<file path="config.mk">
export PLATFORM = ihp-sg13g2
export DESIGN_NAME = mdu_hilo_flat
export DESIGN_NICKNAME = d
export VERILOG_FILES = /design/src/rtl/mdu_hilo_if.sv /design/src/rtl/mdu_hilo.sv /design/src/flat_wrapper.sv
export SDC_FILE = /design/constraint.sdc
export NUM_CORES = 2
export LEC_CHECK = 0
export ABC_AREA = 1
export BUFFER_PORTS_ARGS = -buffer_cell sg13g2_buf_2
export CORE_UTILIZATION = 59
export CTS_CLUSTER_SIZE = 5
export DETAILED_ROUTE_END_ITERATION = 6
export HOLD_SLACK_MARGIN = 0.1
export PLACE_DENSITY = 0.79
export SKIP_LAST_GASP = 1
export SYNTH_ARGS = -nofsm -noshare
export SYNTH_HDL_FRONTEND = slang
export SYNTH_SLANG_ARGS = --single-unit
</file>
<file path="constraint.sdc">
create_clock -name clk -period 12.25 [get_ports clk]
set_input_delay 0.6125 -clock clk [delete_from_list [all_inputs] [get_ports clk]]
set_output_delay 0.6125 -clock clk [all_outputs]
set_load 0.005 [all_outputs]
</file>
<file path="src/rtl/mdu_hilo_if.sv">
// rtl/mdu_hilo_if.sv - EX-stage to multiply/divide unit handshake interface
//
// Signals:
//   start   EX presents a valid MDU op this cycle
//   ex_wr   EX stage advancing (low = frozen)
//   op      operation code
//   rs_val  operand A
//   rt_val  operand B
//   flush   cancel any in-flight op
//   busy    MDU op in progress
//   hi_o    committed HI register
//   lo_o    committed LO register
// Modports: master = EX side, slave = MDU side.

interface mdu_hilo_if;
  logic        start;
  logic        ex_wr;
  logic [2:0]  op;
  logic [31:0] rs_val;
  logic [31:0] rt_val;
  logic        flush;
  logic        busy;
  logic [31:0] hi_o;
  logic [31:0] lo_o;

  modport master (
    output start, ex_wr, op, rs_val, rt_val, flush,
    input  busy, hi_o, lo_o
  );

  modport slave (
    input  start, ex_wr, op, rs_val, rt_val, flush,
    output busy, hi_o, lo_o
  );
endinterface

</file>
<file path="src/rtl/mdu_hilo.sv">
// rtl/mdu_hilo.sv - multiply/divide unit with architectural HI/LO registers
//
// Ports:
//   clk   pipeline clock
//   rst   asynchronous active-high reset
//   mdu   mdu_hilo_if.slave: start/ex_wr/op/rs_val/rt_val/flush in,
//         busy/hi_o/lo_o out
// Parameters:
//   MUL_LAT   busy cycles for a multiply (1..4), depth of the product delay line
//   DIV_ITER  restoring-division iterations (32 for a real build)
// Optional feature macro: MDU_MADD_EN enables op 110 MADD / 111 MSUB.

module mdu_hilo #(
  parameter int MUL_LAT  = 1,
  parameter int DIV_ITER = 32
) (
  input  logic      clk,
  input  logic      rst,
  mdu_hilo_if.slave mdu
);

  typedef enum logic [1:0] {S_IDLE, S_MUL, S_DIV, S_DONE} state_e;

  localparam int            CW       = 6;
  localparam logic [CW-1:0] MUL_LAST = CW'(MUL_LAT - 1);
  localparam logic [CW-1:0] DIV_LAST = CW'(DIV_ITER - 1);

  state_e        state_q, state_d;
  logic [CW-1:0] cnt_q, cnt_d;
  logic          busy_q, busy_d;
  logic [31:0]   hi_q, hi_d;
  logic [31:0]   lo_q, lo_d;
  logic [63:0]   mul_pipe_q [MUL_LAT];
  logic [63:0]   mul_pipe_d [MUL_LAT];
  logic [31:0]   quo_q, quo_d;
  logic [31:0]   rem_q, rem_d;
  logic [31:0]   dvs_q, dvs_d;
  logic          quo_neg_q, quo_neg_d;
  logic          rem_neg_q, rem_neg_d;
  logic          dz_q, dz_d;
`ifdef MDU_MADD_EN
  localparam logic [CW-1:0] MADD_LAST = CW'(MUL_LAT);
  logic          madd_q, madd_d;
  logic          msub_q, msub_d;
  logic [63:0]   sum_q, sum_d;
`endif

  logic          accept;
  logic          op_signed;
  logic [63:0]   mul_a, mul_b, mul_p, mul_res;
  logic [31:0]   rs_mag, rt_mag;
  logic [32:0]   rem_sh;
  logic          sub_ok;
  logic [31:0]   quo_fix, rem_fix;

  // A frozen EX (ex_wr=0) must not issue, or it would issue again on release.
  assign accept = mdu.start & mdu.ex_wr & ~busy_q & ~mdu.flush;

  // MULT/DIV (op[0]=0) are signed; MADD/MSUB (11x) are signed as well.
  assign op_signed = ~mdu.op[0] | (mdu.op[2] & mdu.op[1]);

  // Low 64 bits of an extended 64x64 product equal the signed/unsigned product.
  assign mul_a   = {{32{op_signed & mdu.rs_val[31]}}, mdu.rs_val};
  assign mul_b   = {{32{op_signed & mdu.rt_val[31]}}, mdu.rt_val};
  assign mul_p   = mul_a * mul_b;
  assign mul_res = mul_pipe_q[MUL_LAT-1];

  assign rs_mag = (op_signed & mdu.rs_val[31]) ? (~mdu.rs_val + 32'd1) : mdu.rs_val;
  assign rt_mag = (op_signed & mdu.rt_val[31]) ? (~mdu.rt_val + 32'd1) : mdu.rt_val;

  // One restoring step: shift the next dividend bit into the partial remainder.
  assign rem_sh = {rem_q, quo_q[31]};
  assign sub_ok = rem_sh >= {1'b0, dvs_q};

  assign quo_fix = quo_neg_q ? (~quo_q + 32'd1) : quo_q;
  assign rem_fix = rem_neg_q ? (~rem_q + 32'd1) : rem_q;

  always_comb begin
    state_d   = state_q;
    cnt_d     = cnt_q;
    hi_d      = hi_q;
    lo_d      = lo_q;
    quo_d     = quo_q;
    rem_d     = rem_q;
    dvs_d     = dvs_q;
    quo_neg_d = quo_neg_q;
    rem_neg_d = rem_neg_q;
    dz_d      = dz_q;
`ifdef MDU_MADD_EN
    madd_d    = madd_q;
    msub_d    = msub_q;
    sum_d     = sum_q;
`endif
    // Stage 0 holds its product; later stages copy forward, so after MUL_LAT
    // edges every stage carries the same product.
    mul_pipe_d[0] = mul_pipe_q[0];
    for (int i = 1; i < MUL_LAT; i++) begin
      mul_pipe_d[i] = mul_pipe_q[i-1];
    end

    case (state_q)
      S_IDLE: begin
        if (accept) begin
          cnt_d = '0;
`ifdef MDU_MADD_EN
          madd_d = 1'b0;
`endif
          case (mdu.op)
            3'b000, 3'b001: begin
              mul_pipe_d[0] = mul_p;
              state_d       = S_MUL;
            end
            3'b010, 3'b011: begin
              quo_d     = rs_mag;
              rem_d     = '0;
              dvs_d     = rt_mag;
              quo_neg_d = op_signed & (mdu.rs_val[31] ^ mdu.rt_val[31]);
              rem_neg_d = op_signed & mdu.rs_val[31];
              dz_d      = (mdu.rt_val == 32'd0);
              state_d   = S_DIV;
            end
            3'b100: hi_d = mdu.rs_val;
            3'b101: lo_d = mdu.rs_val;
`ifdef MDU_MADD_EN
            3'b110, 3'b111: begin
              mul_pipe_d[0] = mul_p;
              madd_d        = 1'b1;
              msub_d        = mdu.op[0];
              state_d       = S_MUL;
            end
`endif
            default: ;
          endcase
        end
      end

      S_MUL: begin
        if (mdu.flush) begin
          state_d = S_IDLE;
        end else begin
          cnt_d = cnt_q + 1'b1;
`ifdef MDU_MADD_EN
          if (madd_q) begin
            // Extra cycle: accumulate first, commit on the following edge.
            if (cnt_q == MUL_LAST) begin
              sum_d = msub_q ? ({hi_q, lo_q} - mul_res) : ({hi_q, lo_q} + mul_res);
            end else if (cnt_q == MADD_LAST) begin
              {hi_d, lo_d} = sum_q;
              state_d      = S_IDLE;
            end
          end else
`endif
          if (cnt_q == MUL_LAST) begin
            {hi_d, lo_d} = mul_res;
            state_d      = S_IDLE;
          end
        end
      end

      S_DIV: begin
        if (mdu.flush) begin
          state_d = S_IDLE;
        end else begin
          // Result of rem_sh - dvs is below dvs, so 32-bit wraparound is exact.
          rem_d = sub_ok ? (rem_sh[31:0] - dvs_q) : rem_sh[31:0];
          quo_d = {quo_q[30:0], sub_ok};
          cnt_d = cnt_q + 1'b1;
          if (cnt_q == DIV_LAST) begin
            state_d = S_DONE;
          end
        end
      end

      S_DONE: begin
        // With a zero divisor every step subtracts nothing, so the remainder
        // is the dividend magnitude and the sign fix-up restores rs_val.
        if (!mdu.flush) begin
          lo_d = dz_q ? 32'hFFFF_FFFF : quo_fix;
          hi_d = rem_fix;
        end
        state_d = S_IDLE;
      end

      default: state_d = S_IDLE;
    endcase

    busy_d = (state_d != S_IDLE);
  end

  always_ff @(posedge clk or posedge rst) begin
    if (rst) begin
      state_q   <= S_IDLE;
      cnt_q     <= '0;
      busy_q    <= 1'b0;
      hi_q      <= '0;
      lo_q      <= '0;
      quo_q     <= '0;
      rem_q     <= '0;
      dvs_q     <= '0;
      quo_neg_q <= 1'b0;
      rem_neg_q <= 1'b0;
      dz_q      <= 1'b0;
      for (int i = 0; i < MUL_LAT; i++) begin
        mul_pipe_q[i] <= '0;
      end
`ifdef MDU_MADD_EN
      madd_q    <= 1'b0;
      msub_q    <= 1'b0;
      sum_q     <= '0;
`endif
    end else begin
      state_q   <= state_d;
      cnt_q     <= cnt_d;
      busy_q    <= busy_d;
      hi_q      <= hi_d;
      lo_q      <= lo_d;
      quo_q     <= quo_d;
      rem_q     <= rem_d;
      dvs_q     <= dvs_d;
      quo_neg_q <= quo_neg_d;
      rem_neg_q <= rem_neg_d;
      dz_q      <= dz_d;
      for (int i = 0; i < MUL_LAT; i++) begin
        mul_pipe_q[i] <= mul_pipe_d[i];
      end
`ifdef MDU_MADD_EN
      madd_q    <= madd_d;
      msub_q    <= msub_d;
      sum_q     <= sum_d;
`endif
    end
  end

  assign mdu.busy = busy_q;
  assign mdu.hi_o = hi_q;
  assign mdu.lo_o = lo_q;

endmodule
</file>
<file path="src/flat_wrapper.sv">
// flat-port wrapper written by rule: the top's interface ports become plain ports
module mdu_hilo_flat 
#(
  parameter int MUL_LAT  = 1,
  parameter int DIV_ITER = 32
)
  (clk, rst, mdu_start, mdu_ex_wr, mdu_op, mdu_rs_val, mdu_rt_val, mdu_flush, mdu_busy, mdu_hi_o, mdu_lo_o);
  mdu_hilo_if mdu_i ();
  input  logic clk;
  input  logic rst;
  input wire logic [$bits(mdu_i.start)-1:0] mdu_start;
  input wire logic [$bits(mdu_i.ex_wr)-1:0] mdu_ex_wr;
  input wire logic [$bits(mdu_i.op)-1:0] mdu_op;
  input wire logic [$bits(mdu_i.rs_val)-1:0] mdu_rs_val;
  input wire logic [$bits(mdu_i.rt_val)-1:0] mdu_rt_val;
  input wire logic [$bits(mdu_i.flush)-1:0] mdu_flush;
  output wire logic [$bits(mdu_i.busy)-1:0] mdu_busy;
  output wire logic [$bits(mdu_i.hi_o)-1:0] mdu_hi_o;
  output wire logic [$bits(mdu_i.lo_o)-1:0] mdu_lo_o;
  assign mdu_i.start = mdu_start;
  assign mdu_i.ex_wr = mdu_ex_wr;
  assign mdu_i.op = mdu_op;
  assign mdu_i.rs_val = mdu_rs_val;
  assign mdu_i.rt_val = mdu_rt_val;
  assign mdu_i.flush = mdu_flush;
  assign mdu_busy = mdu_i.busy;
  assign mdu_hi_o = mdu_i.hi_o;
  assign mdu_lo_o = mdu_i.lo_o;
  mdu_hilo #(.MUL_LAT(MUL_LAT), .DIV_ITER(DIV_ITER)) u_core (.clk(clk), .rst(rst), .mdu(mdu_i));
endmodule
</file>
# == Word-level counts from Yosys, hierarchy flattened ==
# Cells that the tools add are included.
# totals
regBits,236
input_bits,72
output_inout_bits,65
word_cells,107
# op_classes
n_addsub,6
multipliers,1
order_cmp,1
eq_ne,18
mux,36
bitwise,16
n_reduce_logical,17
# ops
cell,count
2-to-1 mux 32 bit,22
one-hot mux 32 bit (3 select lines),2
"adder 32 x 1 -> 32 bit, second input constant",4
NOT 32 bit,4
one-hot mux 32 bit (2 select lines),2
multiplier 33 x 33 -> 64 bit,1
greater-or-equal comparator 33 x 32 -> 1 bit,1
logical NOT 32 bit,1
subtractor 32 bit,1
"!= test 2 bit, second input constant",7
2-to-1 mux 6 bit,2
one-hot mux 6 bit (2 select lines),1
AND reduction 6 bit,2
2-to-1 mux 2 bit,5
AND reduction 3 bit,3
one-hot mux 2 bit (4 select lines),1
bitwise AND 1 bit,7
"adder 6 x 1 -> 6 bit, second input constant",1
"equality test 3 x 2 -> 1 bit, second input constant",2
"equality test 3 bit, second input constant",2
"equality test 6 x 5 -> 1 bit, second input constant",1
logical NOT 6 bit,1
nonzero test 2 bit,3
OR reduction 2 bit,3
12 further kinds,16

# == Depth between registers and ports, before layout ==
# depth
depth_word,7
mapped_depth,79
depth_no_buf,75

# == Worst setup path before layout ==
# Ideal clock, no wire load.
# synth_path
path_type,input to register
start,input port mdu_rs_val[6]
end,register u_core.mul_pipe_q[63] (netlist name)
setup_ps,119
t_arrival_ps,4902
required_ps,12131
slack_ps,7229
cell_stages,57
n_path_buf,4
cell_sequence,buf_8 -> buf_8 -> buf_8 -> buf_8 -> nand2_1 -> xor2_1 -> xnor2_1 -> xor2_1 -> xnor2_1 -> xor2_1 -> xnor2_1 -> xor2_1 -> xor2_1 -> xor2_1 -> xor2_1 -> xor2_1 -> xor2_1 -> xor2_1 -> [... 21 more ...] -> nand2_2 -> nand2_2 -> nand2_2 -> nand2_2 -> nand2_2 -> nand2_2 -> nand2_2 -> nand2_2 -> nand2_2 -> nand2_2 -> nand2_2 -> nand2_2 -> nand2_2 -> nand2_2 -> nand2_1 -> nand2_2 -> nand3_1 -> nand2_2
# synth_between
elab_chain_cells,1
# synth_rtl
item,line,rtl
from (decl),flat_wrapper.sv:14,input wire logic [$bits(mdu_i.rs_val)-1:0] mdu_rs_val;
multiplier 33 x 33 -> 64 bit,mdu_hilo.sv:65,assign mul_p = mul_a * mul_b;
"to (signal, indexed assignment)",mdu_hilo.sv:224,mul_pipe_q[i] <= mul_pipe_d[i];
to (decl),mdu_hilo.sv:33,logic [63:0] mul_pipe_q [MUL_LAT];
# No other way between the ends.
# A chain may end at the register's enable or synchronous reset.

# == Final worst setup path ==
# layout_path
start,input port mdu_rs_val[6]
end,register u_core.mul_pipe_q[62] (netlist name)
# The elaborated chain is that of the path after synthesis.

==> impl_table.tex <==
\begin{tabular}{lr}
\hline
Metric & Value \\
\hline
\multicolumn{2}{l}{\textbf{Status}} \\
Outcome & completed \\
\multicolumn{2}{l}{\textbf{Route}} \\
Residual antenna-violating net count after detailed routing & 0 \\
Post-route DRC violation count & 0 \\
DRC violation total after the first TritonRoute iteration & around 4400 \\
DR WL/cell & 25.3 microns \\
Sum of routed wire segments on Metal2 & 115000 microns \\
Routed Wire Length & 253000 microns \\
Vias after detailed routing & 61900 \\
Metal3 layer wire length in the routed design & 114000 microns \\
First-pass iteration count of the detailed router & 7 \\
Vias/cell & a little over 6 \\
Routed length on Metal4 & roughly 23000 microns \\
\multicolumn{2}{l}{\textbf{Logic synthesis}} \\
Syn Std Cell Area & $\sim$110000 sq um \\
Post-synthesis average cell area & 10.7 sq um \\
Area share of the largest cell type after synthesis & 0.173 \\
Netlist cell types & 36 \\
Synth top area cells & sg13g2\_xor2\_1 17\%, sg13g2\_xnor2\_1 13\%, sg13g2\_nand2\_1 12\% \\
Library cell with the largest summed area after synthesis & sg13g2\_xor2\_1 \\
Proportion of synthesized chip area in sequential cells & 0.109 \\
Number of storage elements in the synthesis netlist & 236 \\
Net count after synthesis & between 9000 and 10000 \\
Number of standard cells after synthesis & 9842 \\
Top post-synthesis cells by count & 1777 x sg13g2\_nand2\_1, 1262 x sg13g2\_xor2\_1, 1026 x sg13g2\_inv\_1, 929 x sg13g2\_xnor2\_1, 866 x sg13g2\_nor2\_1 \\
Dominant cell by count in the synthesized netlist & sg13g2\_nand2\_1 \\
Post-synth top flop & sg13g2\_dfrbpq\_1 \\
Warnings from Yosys & 1 \\
\multicolumn{2}{l}{\textbf{Floorplan}} \\
Width of the chip & about 460 microns \\
Core area & 177000 sq um \\
Total number of tap cells & 0 \\
Initial cell density of the core & 0.596 \\
Total die area & 210000 sq um \\
Site Rows & 111 \\
Die Span Y & 458 microns \\
Top Ports & 137 \\
\multicolumn{2}{l}{\textbf{Setup path}} \\
Most prevalent standard cell on the critical path & sg13g2\_nand2\_2 \\
Worst Reg-to-Reg Cells & 50 \\
Worst setup EP type & register \\
Slowest-stage cell, CP & sg13g2\_buf\_1 \\
Origin of the critical flop-to-flop path & u\_core.rem\_q[0]\$\_DFFE\_PP0P\_ \\
Signal arrival time at the worst endpoint & 6.55 ns \\
Required time reported for the critical path endpoint & about 12 ns \\
CP Max Fanout & 8 \\
R2r setup slk & 7.08 ns \\
Critical path startpoint category & primary input \\
Kind of critical path & primary input to register \\
Max stage delay on crit path & 0.30 ns \\
Worst flop-to-flop path endpoint & u\_core.rem\_q[3]\$\_DFFE\_PP0P\_ \\
\multicolumn{2}{l}{\textbf{Clock network}} \\
Cell at the root of the clock tree & sg13g2\_buf\_16 \\
Source-to-sink clock delay at the later pin of the worst-skew pair & 0.29 ns \\
Number of hold buffers added after cts & 0 \\
TritonCTS clock tree & built \\
Number of resized instances in the post-cts repair step & 0 \\
Maximum level of the CTS H-tree & 3 \\
TritonCTS buffer count & between 50 and 60 \\
CTS Buffer Depth & 3 \\
Post-CTS clock slew at the launch and capture registers of the worst setup and hold paths & 0.02 ns \\
Setup repair bufs after CTS & 0 \\
Clock sink count & 236 \\
\multicolumn{2}{l}{\textbf{Global route}} \\
Global-route total usage across every layer & 0.151 \\
First-pass GRT wire length & 385000 microns \\
Vias in the first global route & 57600 \\
Overflow left after global routing & 0 \\
Pin count of the biggest net entering global routing & 9 \\
Initial antenna violation count & 0 \\
\multicolumn{2}{l}{\textbf{Finish}} \\
Proportion of layout cells with a drive suffix above 1 & 0.0450 \\
Number of inserted diodes & 0 \\
Final cell utilization of the core & 0.602 \\
Fill cell total of the finished layout & 10300 \\
Summed area of non-filler cells in the final layout & 107000 sq um \\
Area growth, synth to finish & 1.13\% \\
Layout net count & between 10000 and 15000 \\
\multicolumn{2}{l}{\textbf{Hold path}} \\
Hold WC Path Type & register to register \\
Endpoint of the worst hold-timing path & u\_core.mdu.hi\_o[30]\$\_DFFE\_PP0P\_ \\
Number of stages on the worst hold path & 2 \\
Startpoint of the lowest-slack hold path & u\_core.mdu.hi\_o[30]\$\_DFFE\_PP0P\_ \\
\multicolumn{2}{l}{\textbf{STA}} \\
Unrepaired setup endpoints after global routing & false \\
Tightest slew margin relative to the limit & 0.737 \\
Final min period & approximately 6.4 ns \\
Final-report max-slew violation count & 0 \\
Achievable frequency & 156 MHz \\
Number of max-fanout violations in the final report & 0 \\
Worst Tran Pin Value & between 0.6 and 0.7 ns \\
Final setup violating endpoints & 0 \\
Maximum clock skew at final layout & 0.00985 ns \\
Setup TNS & 0 ns \\
Part of the cycle the worst path needs & 0.522 \\
Min Hold Slack & 0.295 ns \\
Final count of hold timing violations & 0 \\
\multicolumn{2}{l}{\textbf{Run}} \\
Maximum Capacitance Violations & 0 \\
\multicolumn{2}{l}{\textbf{Placed design}} \\
Number of I/O port buffers & 136 \\
Placed standard-cell area & between 100000 and 150000 sq um \\
Global placement routability congestion & 0.526 \\
Half-perimeter wire length after placement & about 220000 microns \\
\hline
\end{tabular}
layout make-up:
type	count	area (sq um)	share of cell area
multi-input combinational	8019	81900	0.767
timing repair buffer	643	4910	0.0460
inverter	1060	5850	0.0547
clock buffer	58	2610	0.0244
sequential	236	11600	0.108
clock inverter	1	5.44	0.0000509
cells by family (layout without fill, tap and decap cells):
family	Yosys count	after routing	synth area share
AND/OR/NAND/NOR	4055	4055	0.308
XOR/XNOR	2191	2191	0.301
AO/OA/AOI/OAI	1772	1772	0.166
buffers and inverters	1587	1762	0.115
flip-flops	236	236	0.109
multiplexers	1	1	0.000172
cells in the final DEF (no fill, tap or decap), types with 57 or more instances in the layout:
cell type,synthesis,final
sg13g2_nand3_1,303,303
sg13g2_dfrbpq_1,236,236
sg13g2_a21o_1,266,266
sg13g2_xor2_1,1262,1262
sg13g2_nand2_2,185,185
sg13g2_a21oi_1,817,817
sg13g2_buf_16,15,57
sg13g2_and2_1,311,311
sg13g2_nand2_1,1777,1777
sg13g2_nor2_1,866,866
sg13g2_nand2b_1,329,329
sg13g2_a22oi_1,140,140
sg13g2_nor2b_1,171,171
sg13g2_inv_1,1026,1027
sg13g2_xnor2_1,929,929
sg13g2_o21ai_1,493,493
sg13g2_buf_1,228,507
sg13g2_buf_2,134,136
per-stage QoR:
stage               std cells  setup slack, ns
global placement         9958             5.86
floorplan                9842             7.23
detailed placement       9958             5.71
finish                  10000             5.86
CTS                     10000             6.02
global route            10000             5.43
sequential cells by signal (all words and copies together), names as in the netlist:
name	count
u_core.mdu.busy	1
u_core.rem_neg_q	1
u_core.mdu.lo_o	32
u_core.state_q	2
u_core.cnt_q	6
u_core.dz_q	1
u_core.quo_q	32
u_core.dvs_q	32
u_core.quo_neg_q	1
u_core.rem_q	32
u_core.mdu.hi_o	32
u_core.mul_pipe_q	64
worst max-delay path by stage:
stage / startpoint / to / cells past startpoint
floorplan: mdu_rs_val[6] / u_core.mul_pipe_q[63]$_DFFE_PP0P_ / 57
global placement: mdu_rt_val[5] / u_core.mul_pipe_q[63]$_DFFE_PP0P_ / 56
detailed placement: mdu_rs_val[1] / u_core.mul_pipe_q[63]$_DFFE_PP0P_ / 60
CTS: mdu_rs_val[1] / u_core.mul_pipe_q[63]$_DFFE_PP0P_ / 60
global route: mdu_rs_val[6] / u_core.mul_pipe_q[63]$_DFFE_PP0P_ / 65
finish: mdu_rs_val[6] / u_core.mul_pipe_q[62]$_DFFE_PP0P_ / 66
critical path: cells and delay by family:
kind | cells | cell delay, ns
xor gates and xnor gates | 6 | 1.04
buffers and inverters | 4 | 0.78
AOI/OAI and AO/OA | 3 | 0.36
and+or+nand+nor | 53 | 3.76
routing by layer:
layer / part of all wire / GRT usage / vias up
Metal1: - / - / 31100
Metal2: 0.45 / 0.345 / 27800
Metal5: 0.0039 / 0.000809 / -
Metal4: 0.090 / 0.0162 / 71
Metal3: 0.45 / 0.252 / 2896
Power is not shown: default switching activity piles up to over one toggle a cycle in this logic, so the estimate is an artifact.
